[src/rtl/jumper_ctrl.sv]
// jumper_ctrl: frame-paced jump/fall physics for a single sprite, with
// platform landing, horizontal wrap and a registered sprite-ROM lookup.
// Optional feature macro: JUMPER_SPRING_EN adds the per-platform spring
// input; a landing on a spring launches at twice the take-off speed.
module jumper_ctrl #(
    parameter int NUM_PLAT  = 4,
    parameter int SPR_W     = 80,
    parameter int SPR_H     = 80,
    parameter int FRAME_DIV = 1000000,
    parameter int JUMP_V    = 44,
    parameter int GRAVITY   = 4,
    parameter int X_MIN     = 300,
    parameter int X_MAX     = 642,
    parameter int PLAT_W    = 100,
    parameter int PLAT_TOL  = 30,
    parameter int Y_DEAD    = 768,
    parameter int X_RST     = 472,
    parameter int Y_RST     = 687
) (
    input  logic                                             clk,
    input  logic                                             rst,
    input  logic                                             start,
    input  logic signed [8:0]                                delta_x,
    input  logic [NUM_PLAT-1:0][10:0]                        plat_x,
    input  logic [NUM_PLAT-1:0][9:0]                         plat_y,
    input  logic [NUM_PLAT-1:0]                              plat_valid,
`ifdef JUMPER_SPRING_EN
    input  logic [NUM_PLAT-1:0]                              spring,
`endif
    input  logic [10:0]                                      beam_x,
    input  logic [9:0]                                       beam_y,
    output logic [10:0]                                      pos_x,
    output logic [9:0]                                       pos_y,
    output logic signed [9:0]                                vel_y,
    output logic [1:0]                                       state,
    output logic                                             facing_left,
    output logic                                             frame_tick,
    output logic                                             landed,
    output logic [(NUM_PLAT > 1 ? $clog2(NUM_PLAT) : 1)-1:0] landed_idx,
    output logic                                             spr_hit,
    output logic [6:0]                                       spr_ax,
    output logic [6:0]                                       spr_ay
);

    localparam int IDXW = (NUM_PLAT > 1) ? $clog2(NUM_PLAT) : 1;
    localparam int CNTW = (FRAME_DIV > 1) ? $clog2(FRAME_DIV) : 1;

    // All geometry is evaluated in 12-bit signed so a negative y' stays negative.
    localparam logic signed [11:0] X_MIN_S    = 12'(X_MIN);
    localparam logic signed [11:0] X_MAX_S    = 12'(X_MAX);
    localparam logic signed [11:0] SPR_W_S    = 12'(SPR_W);
    localparam logic signed [11:0] SPR_H_S    = 12'(SPR_H);
    localparam logic signed [11:0] HALF_W_S   = 12'(SPR_W / 2);
    localparam logic signed [11:0] PLAT_W_S   = 12'(PLAT_W);
    localparam logic signed [11:0] PLAT_TOL_S = 12'(PLAT_TOL);
    localparam logic signed [11:0] Y_DEAD_S   = 12'(Y_DEAD);
    localparam logic signed [11:0] GRAV_S     = 12'(GRAVITY);
    localparam logic signed [11:0] V_MAX_S    = 12'sd127;

    localparam logic signed [9:0] V_JUMP = 10'(-JUMP_V);
`ifdef JUMPER_SPRING_EN
    localparam int               V_SPR_I  = (2 * JUMP_V > 512) ? -512 : -2 * JUMP_V;
    localparam logic signed [9:0] V_SPRING = 10'(V_SPR_I);
`endif

    typedef enum logic [1:0] {
        S_IDLE = 2'd0,
        S_RISE = 2'd1,
        S_FALL = 2'd2,
        S_DEAD = 2'd3
    } state_e;

    state_e              state_q;
    logic [CNTW-1:0]     cnt_q;
    logic [10:0]         pos_x_q;
    logic [9:0]          pos_y_q;
    logic signed [9:0]   vel_q;
    logic                facing_q;
    logic                landed_q;
    logic [IDXW-1:0]     landed_idx_q;
    logic                spr_hit_q;
    logic [6:0]          spr_ax_q;
    logic [6:0]          spr_ay_q;

    logic                tick;
    logic signed [11:0]  x_sum;
    logic [10:0]         x_d;
    logic signed [11:0]  y_d;
    logic signed [11:0]  v_sum;
    logic signed [9:0]   vel_d;
    logic                facing_d;
    logic signed [11:0]  rel_x;
    logic signed [11:0]  rel_y;
    logic                land_found;
    logic [IDXW-1:0]     land_idx;
    logic [9:0]          land_y;
    logic signed [9:0]   land_v;
    logic                dead_hit;
    logic signed [11:0]  bdx;
    logic signed [11:0]  bdy;
    logic                hit_d;
    logic [6:0]          ax_d;
    logic [6:0]          ay_d;

    assign tick = (cnt_q == CNTW'(FRAME_DIV - 1));

    // Frame divider: free-running 0..FRAME_DIV-1.
    always_ff @(posedge clk) begin
        if (rst) begin
            cnt_q <= '0;
        end else if (tick) begin
            cnt_q <= '0;
        end else begin
            cnt_q <= cnt_q + 1'b1;
        end
    end

    // Per-frame physics candidates: wrapped x, new y, saturated velocity, facing.
    always_comb begin
        x_sum = $signed({1'b0, pos_x_q}) + {{3{delta_x[8]}}, delta_x};
        if (x_sum < X_MIN_S) begin
            x_d = 11'(X_MAX - 1);
        end else if (x_sum >= X_MAX_S) begin
            x_d = 11'(X_MIN);
        end else begin
            x_d = x_sum[10:0];
        end

        y_d   = $signed({2'b0, pos_y_q}) + {{2{vel_q[9]}}, vel_q};
        v_sum = {{2{vel_q[9]}}, vel_q} + GRAV_S;
        vel_d = (v_sum > V_MAX_S) ? 10'sd127 : v_sum[9:0];

        if (delta_x < 0) begin
            facing_d = 1'b1;
        end else if (delta_x > 0) begin
            facing_d = 1'b0;
        end else begin
            facing_d = facing_q;
        end
    end

    // Landing search: lowest-index platform whose window contains the sprite foot.
    always_comb begin
        rel_x      = '0;
        rel_y      = '0;
        land_found = 1'b0;
        land_idx   = '0;
        land_y     = '0;
        land_v     = V_JUMP;
        for (int unsigned i = 0; i < NUM_PLAT; i++) begin
            rel_y = y_d + SPR_H_S - $signed({2'b0, plat_y[i]});
            rel_x = $signed({1'b0, x_d}) + HALF_W_S - $signed({1'b0, plat_x[i]});
            if (!land_found && plat_valid[i] &&
                rel_y >= 12'sd0 && rel_y <= PLAT_TOL_S &&
                rel_x >= 12'sd0 && rel_x <  PLAT_W_S) begin
                land_found = 1'b1;
                land_idx   = IDXW'(i);
                land_y     = plat_y[i] - 10'(SPR_H);
`ifdef JUMPER_SPRING_EN
                land_v     = spring[i] ? V_SPRING : V_JUMP;
`endif
            end
        end
        dead_hit = (y_d + SPR_H_S) >= Y_DEAD_S;
    end

    // Motion FSM: every state/position/velocity update waits for the frame tick.
    always_ff @(posedge clk) begin
        if (rst) begin
            state_q      <= S_IDLE;
            pos_x_q      <= 11'(X_RST);
            pos_y_q      <= 10'(Y_RST);
            vel_q        <= '0;
            facing_q     <= 1'b0;
            landed_q     <= 1'b0;
            landed_idx_q <= '0;
        end else begin
            landed_q     <= 1'b0;
            landed_idx_q <= '0;
            if (tick) begin
                case (state_q)
                    S_IDLE: begin
                        facing_q <= facing_d;
                        if (start) begin
                            state_q <= S_RISE;
                            vel_q   <= V_JUMP;
                        end
                    end
                    S_RISE: begin
                        facing_q <= facing_d;
                        pos_x_q  <= x_d;
                        pos_y_q  <= y_d[9:0];
                        vel_q    <= vel_d;
                        if (vel_d >= 0) begin
                            state_q <= S_FALL;
                        end
                    end
                    S_FALL: begin
                        facing_q <= facing_d;
                        pos_x_q  <= x_d;
                        if (land_found) begin
                            pos_y_q      <= land_y;
                            vel_q        <= land_v;
                            state_q      <= S_RISE;
                            landed_q     <= 1'b1;
                            landed_idx_q <= land_idx;
                        end else if (dead_hit) begin
                            pos_y_q <= 10'(Y_DEAD - SPR_H);
                            vel_q   <= vel_d;
                            state_q <= S_DEAD;
                        end else begin
                            pos_y_q <= y_d[9:0];
                            vel_q   <= vel_d;
                        end
                    end
                    S_DEAD: begin
                        if (start) begin
                            state_q <= S_IDLE;
                            pos_x_q <= 11'(X_RST);
                            pos_y_q <= 10'(Y_RST);
                            vel_q   <= '0;
                        end
                    end
                    default: state_q <= S_IDLE;
                endcase
            end
        end
    end

    // Beam-relative sprite coordinates; one ROM serves both facings by mirroring x.
    always_comb begin
        bdx   = $signed({1'b0, beam_x}) - $signed({1'b0, pos_x_q});
        bdy   = $signed({2'b0, beam_y}) - $signed({2'b0, pos_y_q});
        hit_d = (bdx >= 12'sd0) && (bdx < SPR_W_S) && (bdy >= 12'sd0) && (bdy < SPR_H_S);
        ax_d  = '0;
        ay_d  = '0;
        if (hit_d) begin
            ax_d = facing_q ? 7'(SPR_W_S - 12'sd1 - bdx) : bdx[6:0];
            ay_d = bdy[6:0];
        end
    end

    // Sprite lookup register: sampled every clk, independent of the frame tick.
    always_ff @(posedge clk) begin
        if (rst) begin
            spr_hit_q <= 1'b0;
            spr_ax_q  <= '0;
            spr_ay_q  <= '0;
        end else begin
            spr_hit_q <= hit_d;
            spr_ax_q  <= ax_d;
            spr_ay_q  <= ay_d;
        end
    end

    assign pos_x       = pos_x_q;
    assign pos_y       = pos_y_q;
    assign vel_y       = vel_q;
    assign state       = state_q;
    assign facing_left = facing_q;
    assign frame_tick  = tick;
    assign landed      = landed_q;
    assign landed_idx  = landed_idx_q;
    assign spr_hit     = spr_hit_q;
    assign spr_ax      = spr_ax_q;
    assign spr_ay      = spr_ay_q;

endmodule

[config.mk]
export PLATFORM = asap7
export DESIGN_NAME = jumper_ctrl
export DESIGN_NICKNAME = d
export VERILOG_FILES = /design/src/rtl/jumper_ctrl.sv
export SDC_FILE = /design/constraint.sdc
export NUM_CORES = 1
export LEC_CHECK = 0
export BUFFER_PORTS_ARGS = -buffer_cell BUFx2_ASAP7_75t_R
export CORE_MARGIN = 2.5
export CORE_UTILIZATION = 45
export CORNER = BC
export DETAILED_ROUTE_END_ITERATION = 8
export PLACE_DENSITY = 0.79
export SLEW_MARGIN = 10
export SYNTH_ARGS = -nofsm -noshare
export SYNTH_HDL_FRONTEND = slang
export SYNTH_SLANG_ARGS = --single-unit
[constraint.sdc]
# times in ps, capacitances in fF
create_clock -name clk -period 820 [get_ports clk]
set_clock_uncertainty 15 [all_clocks]
set_input_delay 41 -clock clk [delete_from_list [all_inputs] [get_ports clk]]
set_output_delay 41 -clock clk [all_outputs]
set_load 2 [all_outputs]
Word level (Yosys, flattened, before mapping) --
Cells that the tools add are included.
Storage, ports and cells: register bits 72, input bits 121, output and inout port bits 53, word-level logic and storage cells 145
Cells by class: add/sub/neg operators 21, magnitude comparators 27, equal/unequal tests 8, mux-type cells 34, bitwise logic cells 4, reductions and logical operators 40
Operators with widths (number):
- $mux 10 | 11
- $ge 12x1->1 const B | 9
- $lt 12x8->1 const B | 5
- $le 12x6->1 const B | 4
- $sub 12x11->12 | 4
- $sub 12x12->12 | 4
- $pmux 10 s4 | 1
- $sub 10x7->10 const B | 4
- $mux 11 | 3
- $pmux 10 s3 | 1
- $ge 12x11->1 const B | 2
- $logic_and 1x1->1 | 22
- $pmux 11 s2 | 1
- $add 20x1->20 const B | 1
- $eq 20x20->1 const B | 1
- $mux 2 | 7
- $add 11x10->12 | 1
- $add 11x12->12 | 1
- $add 11x6->12 const B | 1
- $add 12x8->12 const B | 1
- $lt 12x10->1 const B | 1
- $reduce_and 3->1 | 4
- $sub 11x11->12 | 1
- $add 10x4->11 const B | 1
- other kinds (24) | 43

Longest topological paths before layout --
Gate-level depths: netlist of the first run.
depth in word-level cells 33, mapped depth 35

Worst setup path after synthesis of the first run --
No wires, ideal clock.
kind reg2reg, start point reg pos_x_q[0] (netlist: pos_x[0]), end point reg pos_y_q[8] (netlist: pos_y[8]), library setup time 10.1 ps, arrival time 770.5 ps, data required time 794.9 ps, slack 24.4 ps, stages on the path, launching flop included 35, buffers on the path 3, period minus slack after synthesis 795.6 ps, cells stage by stage DFFHQNx1 -> BUFx3 -> INVx1 -> AND2x2 -> FAx1 -> INVx1 -> OA211x2 -> OA31x2 -> OA211x2 -> OR3x1 -> AO21x1 -> OA211x2 -> OA211x2 -> BUFx3 -> BUFx2 -> OA211x2 -> AO221x1 -> AO21x1 -> AO21x1 -> AND2x2 -> MAJx2 -> INVx1 -> FAx1 -> AND4x1 -> AND4x1 -> AND4x1 -> OA21x2 -> OA211x2 -> AND2x2 -> NAND3x1 -> OA211x2 -> AO31x2 -> AND2x2 -> AO221x1 -> OA211x2
On the way: word-level cells in the longest chain between the ends 33, elaborated cells between the ends (all ways) 48
RTL lines:
- start: declaration | RTL line 75 | logic [10:0] pos_x_q;
- start signal: assignment | RTL line 171 | pos_x_q <= 11'(X_RST);
- start signal: assignment | RTL line 219 | pos_x_q <= 11'(X_RST);
- $add 11x12->12 * | RTL line 120 | x_sum = $signed({1'b0, pos_x_q}) + {{3{delta_x[8]}}, delta_x};
- $ge 12x11->1 | RTL line 123 | end else if (x_sum >= X_MAX_S) begin
- $mux 11 | RTL line 123
- $mux 11 * | RTL line 121 | if (x_sum < X_MIN_S) begin
- $add 11x6->12 * | RTL line 152 | rel_x = $signed({1'b0, x_d}) + HALF_W_S - $signed({1'b0, plat_x[i]});
- $sub 12x12->12 | RTL line 152
- $ge 12x1->1 | RTL line 155 | rel_x >= 12'sd0 && rel_x < PLAT_W_S) begin
- $logic_and 1x1->1 | RTL line 154 | rel_y >= 12'sd0 && rel_y <= PLAT_TOL_S &&
- (+15 left out)
- $mux 1 | RTL line 153 | if (!land_found && plat_valid[i] &&
- $logic_not 1->1 | RTL line 153
- $logic_and 1x1->1 (2 in a row) | RTL line 153
- $logic_and 1x1->1 (2 in a row) | RTL line 154
- $logic_and 1x1->1 | RTL line 155
- $mux 10 / $mux 1 (equally long branches) | RTL line 153
- $mux 10 * | RTL line 201 | if (land_found) begin
- $pmux 10 s3 * | RTL line 181 | case (state_q)
- end signal: assignment | RTL line 192 | pos_y_q <= y_d[9:0];
- end signal: assignment | RTL line 202 | pos_y_q <= land_y;
- end signal: assignment | RTL line 208 | pos_y_q <= 10'(Y_DEAD - SPR_H);
- end: declaration | RTL line 76 | logic [9:0] pos_y_q;
Every way passes the cells marked *; elsewhere a longest branch is shown, timed or not. A chain may end at the register's enable or synchronous reset.

Worst setup path in the final report of the first run --
start point reg pos_y_q[1] (netlist: pos_y[1]), end point reg pos_y_q[8] (netlist: pos_y[8])
On the way: word-level cells in the longest chain between the ends 32, elaborated cells between the ends (all ways) 48
RTL lines:
- start signal: assignment | RTL line 172 | pos_y_q <= 10'(Y_RST);
- start signal: assignment | RTL line 192
- start signal: assignment | RTL line 202
- $add 11x10->12 * | RTL line 129 | y_d = $signed({2'b0, pos_y_q}) + {{2{vel_q[9]}}, vel_q};
- $add 12x8->12 | RTL line 151, 164
- $sub 12x11->12 | RTL line 151 | rel_y = y_d + SPR_H_S - $signed({2'b0, plat_y[i]});
- $ge 12x1->1 | RTL line 154
- $logic_and 1x1->1 | RTL line 153
- $logic_and 1x1->1 (2 in a row) | RTL line 154
- $logic_and 1x1->1 | RTL line 155
- $mux 1 | RTL line 153
- (+13 left out)
- $mux 1 | RTL line 153
- $logic_not 1->1 | RTL line 153
- $logic_and 1x1->1 (2 in a row) | RTL line 153
- $logic_and 1x1->1 (2 in a row) | RTL line 154
- $logic_and 1x1->1 | RTL line 155
- $mux 10 / $mux 1 (equally long branches) | RTL line 153
- $mux 10 | RTL line 201
- $pmux 10 s3 * | RTL line 181
Marked as above.

==> results.toml, run 1 <==
[die]
rows = 66
dieHeight_um = 23.3
floorplan.initialDensity_pct = 46.4
core_area_um2 = 324
die-area_um2 = 542
die_x_um = 23.3
io_pins = 174

[cts]
h-tree-depth = 3
clockBufferDepth = 2
clock_sinks = 71
cts_tree = "done"
path_clk_slew_ps = 18
clock_latency_ps = 48
cts_hold_buf = 0
cts_made_buffers = 9
clock_tree.root_cell = "BUFx4"

[final_layout]
nFillCells = 1761
area_growth_syn_to_layout_pct = 9.56
seq_area_um2 = 20.7
diodes = 0
layout-drive-gt1-share_pct = 47.8
nNetsFinal = 1563
multi_input_area_um2 = 118

[hold_path]
worstHoldPathType = "input pin to flip-flop"

[worst_setup_path]
arrival_ps = 833
crit_path_start_kind = "flip-flop"
crit_type = "flip-flop to flip-flop"
path_max_fanout = 10
required_ps = 851
end_kind = "flip-flop"

[synthesis]
yosys.area.top_type = "DFFHQNx1"
synth_seq_cells = 71
syn_avg_cell_area_um2 = 0.119
synth_nets = 1427
ys_seq_area_share_pct = 13.8
synth-main-ff-cell = "DFFHQNx1"
syn_area_um2 = 150
syn_inst = 1269
ys_types = 54
synth_area_leaders = "DFFHQNx1 (14%), XNOR2x2 (11%), MAJx2 (5.8%), NAND2x1 (5.2%), FAx1 (5.0%)"
async_flop_share_pct = 0
yosys_warnings = 1
post-synth-top-area-fraction_pct = 13.8

[global_route]
grt_pass1_vias = 11014
grt_pass1_wl_mm = 5.91
track_usage_pct = 8.54
grt_max_degree = 22
overflow = 0

[timing]
layout_min_cycle_time_ps = 802
tns_ps = 0
final-max-slew-violation-count = 0
min_period_over_period_pct = 97.8
slew_headroom_pct = 60.8
tightest_slew_ps = 125
setup_viol = 0
fmax_mhz = 1250
hold_violations = 0
rsz0062_at_grt = "false"

[status]
status = "finished clean"

[detailed_routing]
first_pass_iters = 4
vias_per_cell = 7.78
routedWlPerCell_um = 2.56
route.detailed.drc = 0
ant_nets = 0
first_iter_violations = 297
drt_wl_total_mm = 3.95
vias = 11989

[power_and_ir_drop]
p_leak_uw = 0.118
power.total_uw = 463
power_density_mw_per_mm2 = 2810
ir_drop_mv = 1.36

[place]
gp_congestion = 0.615
hpwl_mm = 3.39
port_buffers = 172

[run]
maxCapViolCount = 0
path summary, 6_finish.rpt:
kind                  start        end  slack [ps]  cells after the start
setup / recovery   pos_y[1]   pos_y[8]          18                     24
hold reg to reg    cnt_q[5]   cnt_q[5]          30                      2
setup reg to reg   pos_y[1]   pos_y[8]          18                     24
hold / removal    beam_y[0]  spr_ay[0]           3                      3
registers in the layout, indices dropped and copies added, names as in the netlist:
| signal | flops |
|---|---|
| landed | 1 |
| facing_left | 1 |
| cnt_q | 20 |
| vel_y | 10 |
| spr_hit | 1 |
| pos_x | 10 |
| spr_ay | 7 |
| landed_idx | 2 |
| state | 2 |
| pos_y | 10 |
| spr_ax | 7 |
routing by layer:
layer	vias up	GRT usage, %	routed length (um)
M7	-	0	0
M6	0	0	0
M5	2	3.31	240
M4	119	2.93	458
M3	763	17.2	1890
M2	6490	18.0	1360
M1	4615	-	-
cells in the mapped netlist, types with 3 or more instances:
master      n
AOI221x1    5
BUFx2      42
AND3x1     47
INVx2       5
OA31x2      8
INVx1     153
BUFx3       6
XNOR2x1     4
AOI211x1   12
XOR2x2     36
AND4x1     25
OA21x2     44
AO22x1      8
AOI21x1    17
FAx1       37
AO31x2      9
NAND2x1    89
OAI22x1     4
NAND3x1     8
XNOR2x2   104
INVx3       3
NOR2x1     35
MAJx2      67
DFFHQNx1   71
AO221x1    16
OAI21x1    21
OA211x2    47
OR5x1      17
OA222x2     4
BUFx6f      8
OR3x1      57
AND5x1      9
AO32x1      7
AO21x1     61
AOI22x1     6
NOR3x1      6
AO211x2     9
OR4x1      21
OA22x2      3
OR2x2      39
AND2x2     85
worst max-delay path, stage by stage, from the launching register on:
cell and delay (ps):
DFFHQNx1 46, INVx1 28, FAx1 24, MAJx2 25, MAJx2 22, MAJx2 22, MAJx2 23, MAJx2 21
MAJx2 19, INVx1 9, FAx1 63, AO221x1 39, XNOR2x2 37, INVx1 29, FAx1 65, INVx1 13
OR4x1 24, OR3x1 26, OR5x1 38, AO221x1 24, OR5x1 61, OA211x2 43, OA33x2 26, AO221x1 20
OA211x2 25
power breakdown:
part	leakage (uW)	total [uW]	switching, uW	internal [uW]
Sequential	0.0112	131	0.534	131
Combinational	0.105	225	111	114
Clock	0.00164	107	48.1	58.5
repair_timing:
item | in CTS | in global routing
setup buffers | 0 | 2
setup endpoints to repair | 0 | 2
gates resized for setup | 0 | 1
cells by family after synthesis:
logic type | count (synthesis) | synth area share, %
DFF | 71 | 13.8
adders and majority gates | 104 | 10.9
other | 1 | 0.0291
and+or+nand+nor | 444 | 27.7
xor gates and xnor gates | 144 | 15.4
buffers and inverters | 219 | 8.08
AOI/OAI and AO/OA | 286 | 24.2
cells in the final DEF (no fill, tap or decap), types with 12 or more instances in the layout:
| cell | n |
|---|---|
| AND2x2 | 85 |
| AND3x1 | 47 |
| OR3x1 | 57 |
| AOI21x1 | 17 |
| OR2x2 | 39 |
| OR5x1 | 17 |
| XOR2x2 | 36 |
| MAJx2 | 67 |
| AOI211x1 | 12 |
| AO21x1 | 61 |
| INVx1 | 152 |
| BUFx2 | 173 |
| DFFHQNx1 | 71 |
| AO221x1 | 16 |
| NOR2x1 | 35 |
| XNOR2x2 | 104 |
| OR4x1 | 21 |
| NAND2x1 | 89 |
| OA21x2 | 44 |
| OAI21x1 | 21 |
| AND4x1 | 25 |
| OA211x2 | 47 |
| FAx1 | 37 |
area by class of cell:
| type | count | share of cell area [%] |
|---|---|---|
| sequential | 71 | 12.6 |
| clock inverter | 1 | 0.0442 |
| clock buffer | 14 | 1.15 |
| multi-input combinational | 978 | 71.3 |
| timing repair buffer | 182 | 8.14 |
| inverter | 162 | 4.43 |
| tap | 132 | 2.34 |
| tie | 1 | 0.0265 |
through the flow:
step,cells,instance area (um^2),setup WS [ps],utilization [%],hold slack (ps)
after detailed placement,1524,163,13.1,50.2,30.1
after global routing,1541,165,3.75,50.8,0.594
after global placement,1524,163,23.4,50.2,29.8
final,1541,165,18.1,50.8,3.20
after floorplan,1269,150,24.4,-,28.9
after CTS,1539,165,17.7,50.8,1.11
Note: power is estimated with default switching activity, not from simulation.
==> run 2: changes to the inputs <==
PLACE_DENSITY = 0.81   (was 0.79)
clock period = 730 ps   (was 820 ps; I/O delays follow)
==> run 2 against run 1 <==
Compared with the run above: cell area up 3.5%; count of clock-buffer cells in the layout down 3; sequential cell count unchanged; critical endpoint unchanged; die area unchanged; critical path depth up 9; first-iteration DRC count up 5.4%; total power up 13%; register-to-register slack worse by 17 ps.
==> results.toml, run 2 (same netlist as run 1, synthesis figures left out) <==
[status]
status = "finished clean"

[die]
core_area_um2 = 324
io_pins = 174
dieHeight_um = 23.3
rows = 66
die-area_um2 = 542
floorplan.initialDensity_pct = 46.4
die_x_um = 23.3

[detailed_routing]
wl_m3_mm = 1.91
vias_per_cell = 7.77
wl_m4_um = 514
vias = 12398
route.detailed.drc = 0
drt_wl_total_mm = 4.03
first_iter_violations = 313
first_pass_iters = 4
routedWlPerCell_um = 2.53
wl_m2_mm = 1.36
ant_nets = 0

[run]
maxCapViolCount = 0

[final_layout]
final_cell_mix = "BUFx2 (173), INVx1 (148), XNOR2x2 (104)"
final_common_cell = "BUFx2"
layout-drive-gt1-share_pct = 50.3
nNetsFinal = 1618
stdcell_area_um2 = 170
largest_reg_flops = 20
largest_register = "cnt_q"
fin_cells = 1596
area_growth_syn_to_layout_pct = 13.3
diodes = 0

[timing]
hold_violations = 0
layout_min_cycle_time_ps = 729
tightest_slew_ps = 134
min_period_over_period_pct = 99.8
rsz0062_at_grt = "true"
slew_headroom_pct = 58.1
final-max-slew-violation-count = 0
setup_viol = 0
whs_ps = 4.57
fmax_mhz = 1370

[worst_setup_path]
slowest_stage = "DFFHQNx1"
timing.rr.end = "pos_y[8]"
r2r_cells = 33
cp_common_cell = "OA211x2"
crit_type = "flip-flop to flip-flop"
r2r-start = "pos_x[0]"
required_ps = 763
slowest_delay_ps = 49
cp-endpoint = "pos_y[8]"
end_kind = "flip-flop"
crit_path_start_kind = "flip-flop"
r2r_slack_ps = 1
path_max_fanout = 8
crit_start = "pos_x[0]"
arrival_ps = 761

[cts]
clock_latency_ps = 49
clock_sinks = 71
path_clk_slew_ps = 19
clockBufferDepth = 2
h-tree-depth = 3
cts_tree = "done"
cts_made_buffers = 9
clock_tree.root_cell = "BUFx4"

[power_and_ir_drop]
power.total_uw = 523
ir_drop_mv = 1.10
power_density_mw_per_mm2 = 3070
p_leak_uw = 0.126

[global_route]
grt_max_degree = 22
track_usage_pct = 8.68
grt_pass1_vias = 11339
grt_pass1_wl_mm = 6.05
overflow = 0

[place]
hpwl_mm = 3.42
port_buffers = 172
post_dp_cell_area_um2 = 166
gp_congestion = 0.619
numPlacedInstances = 1556

[hold_path]
worstHoldPathType = "input pin to flip-flop"
run 2: worst max-delay path, delay by kind of cell (launching register included):
family | cells | cell delay (ps)
fa+ha+maj | 4 | 94
simple gates | 9 | 162
buf+inv | 4 | 42
flops | 1 | 49
compound gates | 16 | 359
run 2: routing by layer:
| metal | share of wire, % | GRT usage, % | up-vias |
|---|---|---|---|
| M1 | - | - | 4728 |
| M2 | 34 | 18.3 | 6710 |
| M3 | 47 | 17.4 | 832 |
| M4 | 13 | 3.26 | 128 |
| M5 | 6.1 | 3.26 | 0 |
| M6 | 0 | 0 | 0 |
| M7 | 0 | 0 | - |
run 2: final cells by class:
| cell class | count | area (um^2) |
|---|---|---|
| clock buffer | 11 | 1.47 |
| clock inverter | 4 | 0.321 |
| fill | 1747 | 154 |
| inverter | 162 | 7.42 |
| multi-input combinational | 979 | 118 |
| sequential | 71 | 20.7 |
| tap | 132 | 3.85 |
| tie | 1 | 0.0437 |
| timing repair buffer | 236 | 18.5 |
run 2: worst min path at each step:
| stage | from | end | slack, ps | cells after the start |
|---|---|---|---|---|
| floorplan | cnt_q[3] | cnt_q[3] | 29 | 2 |
| global placement | cnt_q[3] | cnt_q[3] | 30 | 2 |
| finish | rst | vel_y[5] | 5 | 2 |
| global route | beam_y[1] | spr_ay[1] | 3 | 4 |
| detailed placement | cnt_q[5] | cnt_q[5] | 30 | 2 |
| CTS | beam_y[1] | spr_ay[1] | 2 | 4 |
run 2: power by group:
part           switching, uW  total [uW]  internal, uW
clock network           57.9         112          54.1
logic                    128         264           136
registers              0.580         147           146
run 2: stage by stage:
step | util [%] | TNS, ps | worst slack, ps
finish | 52.6 | 0 | 1.41
global route | 52.6 | -72.4 | -15.4
CTS | 51.9 | 0 | 1.15
detailed placement | 51.2 | -50.3 | -16.1
global placement | 51.2 | -10.6 | -6.28
floorplan | - | -122 | -26.7
run 2: what timing repair did:
item,4_1_cts,5_1_grt
resized for setup,0,13
setup endpoints to repair,9,19
hold buffers,1,0
pin swaps,1,26
endpoints found under the hold margin,1,0
setup buffers,3,20
cloned,0,1
==> run 3: changes to the inputs <==
==> constraint.sdc (replaced) <==
# times in ps, capacitances in fF
create_clock -name clk -period 730 [get_ports clk]
set_clock_uncertainty 15 [all_clocks]
set_input_delay 73 -clock clk [delete_from_list [all_inputs] [get_ports clk]]
set_output_delay 73 -clock clk [all_outputs]
set_load 2 [all_outputs]
==> run 3 against run 2 <==
Compared with the run above: non-clock buffer count up 23; final cell count up 1.5%; sequential cell count unchanged; setup slack better by 9.5 ps; maximum frequency up 1.3%; global-route usage about the same; combinational power up 3%.
==> results.toml, run 3 (same netlist as run 1, synthesis figures left out) <==
[power_and_ir_drop]
p_comb_share_pct = 49.2
p_sw_share_pct = 34.0
switching_power_uw = 188
p_leak_uw = 0.128
p_seq_share_pct = 26.6
pwr-share-clk_pct = 24.2
p_int_uw = 364
ir_drop_mv = 2.17
power_density_mw_per_mm2 = 3200

[place]
port_buffers = 172
hpwl_mm = 3.47
numPlacedInstances = 1593
gp_congestion = 0.619
pre_cts_ws_ps = -26.7

[detailed_routing]
vias_per_cell = 7.70
ant_nets = 0
route.detailed.drc = 0
first_pass_iters = 5
vias = 12470
first_iter_violations = 250
drt_wl_total_mm = 4.02
routedWlPerCell_um = 2.48

[final_layout]
final_common_cell = "BUFx2"
largest_reg_flops = 20
layout-drive-gt1-share_pct = 50.9
multi_input_area_um2 = 118
fin_cells = 1620
largest_register = "cnt_q"
final_cell_mix = "BUFx2 (173), INVx1 (151), XNOR2x2 (104)"
nFillCells = 1765
area_growth_syn_to_layout_pct = 14.9
seq_area_um2 = 20.7
nNetsFinal = 1641
diodes = 0

[cts]
path_clk_slew_ps = 19
clockBufferDepth = 2
h-tree-depth = 3
cts_hold_buf = 0
cts_tree = "done"
clock_latency_ps = 49
clock_sinks = 71
clock_tree.root_cell = "BUFx4"
cts_made_buffers = 9

[die]
floorplan.initialDensity_pct = 46.4
io_pins = 174
core_area_um2 = 324
die_x_um = 23.3
dieHeight_um = 23.3
rows = 66
die-area_um2 = 542

[timing]
min_period_over_period_pct = 98.5
slew_headroom_pct = 60.7
tightest_slew_ps = 126
layout_min_cycle_time_ps = 719
hold_violations = 0
fin_ws_ps = 10.9
setup_viol = 0
final-max-slew-violation-count = 0
rsz0062_at_grt = "true"
fmax_mhz = 1390

[worst_setup_path]
end_kind = "flip-flop"
required_ps = 762
crit_path_start_kind = "flip-flop"
cp_common_cell = "OA211x2"
crit_type = "flip-flop to flip-flop"
arrival_ps = 751
slowest_stage = "DFFHQNx1"
slowest_delay_ps = 46
path_max_fanout = 8

[status]
status = "finished clean"

[global_route]
track_usage_pct = 8.64
grt_pass1_vias = 11582
overflow = 0
grt_pass1_wl_mm = 6.02
grt_max_degree = 22

[hold_path]
worstHoldPathType = "flip-flop to flip-flop"

[run]
maxCapViolCount = 0
[run 3: layout make-up]
type,instances,share of cell area (%)
inverters,162,4.24
tie cells,1,0.0253
clock buffers,14,1.21
multi-input cells,979,68.4
clock inverters,2,0.101
repair buffers,259,11.8
well taps,132,2.23
flip-flops and latches,71,12.0
[run 3: layer usage]
metal,vias to the layer above,track usage (%),wire (um)
M4,132,3.49,499
M5,2,3.20,238
M3,835,17.7,1930
M2,6726,17.6,1350
M1,4775,-,-
M6,0,0,0
M7,-,0,0
[run 3: power groups by stage]
| stage | sequential, uW | combinational (uW) | clock [uW] |
|---|---|---|---|
| after global placement | 153 | 266 | 0 |
| after detailed placement | 153 | 269 | 0 |
| after global routing | 147 | 282 | 139 |
| final | 147 | 272 | 134 |
| after CTS | 147 | 269 | 134 |
| after floorplan | 153 | 216 | 0 |
[run 3: critical path: cells and delay by family (launching register included)]
family          cells  cell delay [ps]
buf+inv             4               38
flops               1               46
fa+ha+maj           4               93
compound gates     16              353
simple gates        9              166
[run 3: timing repair]
item | CTS | global route
setup buffers | 0 | 10
setup endpoints to repair | 0 | 19
gates resized for setup | 0 | 4
[run 3: path summary, 6_finish.rpt]
kind / from / endpoint / slack, ps / depth (start not counted)
worst max-delay path: pos_x[0] / pos_y[0] / 11 / 33
worst min-delay path: cnt_q[18] / cnt_q[18] / 31 / 2
worst max register to register: pos_x[0] / pos_y[0] / 11 / 33
worst min register to register: cnt_q[18] / cnt_q[18] / 31 / 2
[run 3: through the flow]
step / instance area, um^2 / util, % / setup TNS [ps] / total power (uW) / hold WS, ps
after detailed placement: 169 / 52.2 / -307 / 422 / 30.6
final: 173 / 53.3 / 0 / 552 / 31.1
after global placement: 169 / 52.2 / -159 / 419 / 29.8
after floorplan: 151 / - / -308 / 369 / 28.9
after CTS: 172 / 52.9 / 0 / 551 / 31.1
after global routing: 173 / 53.3 / -42.5 / 567 / 31.7
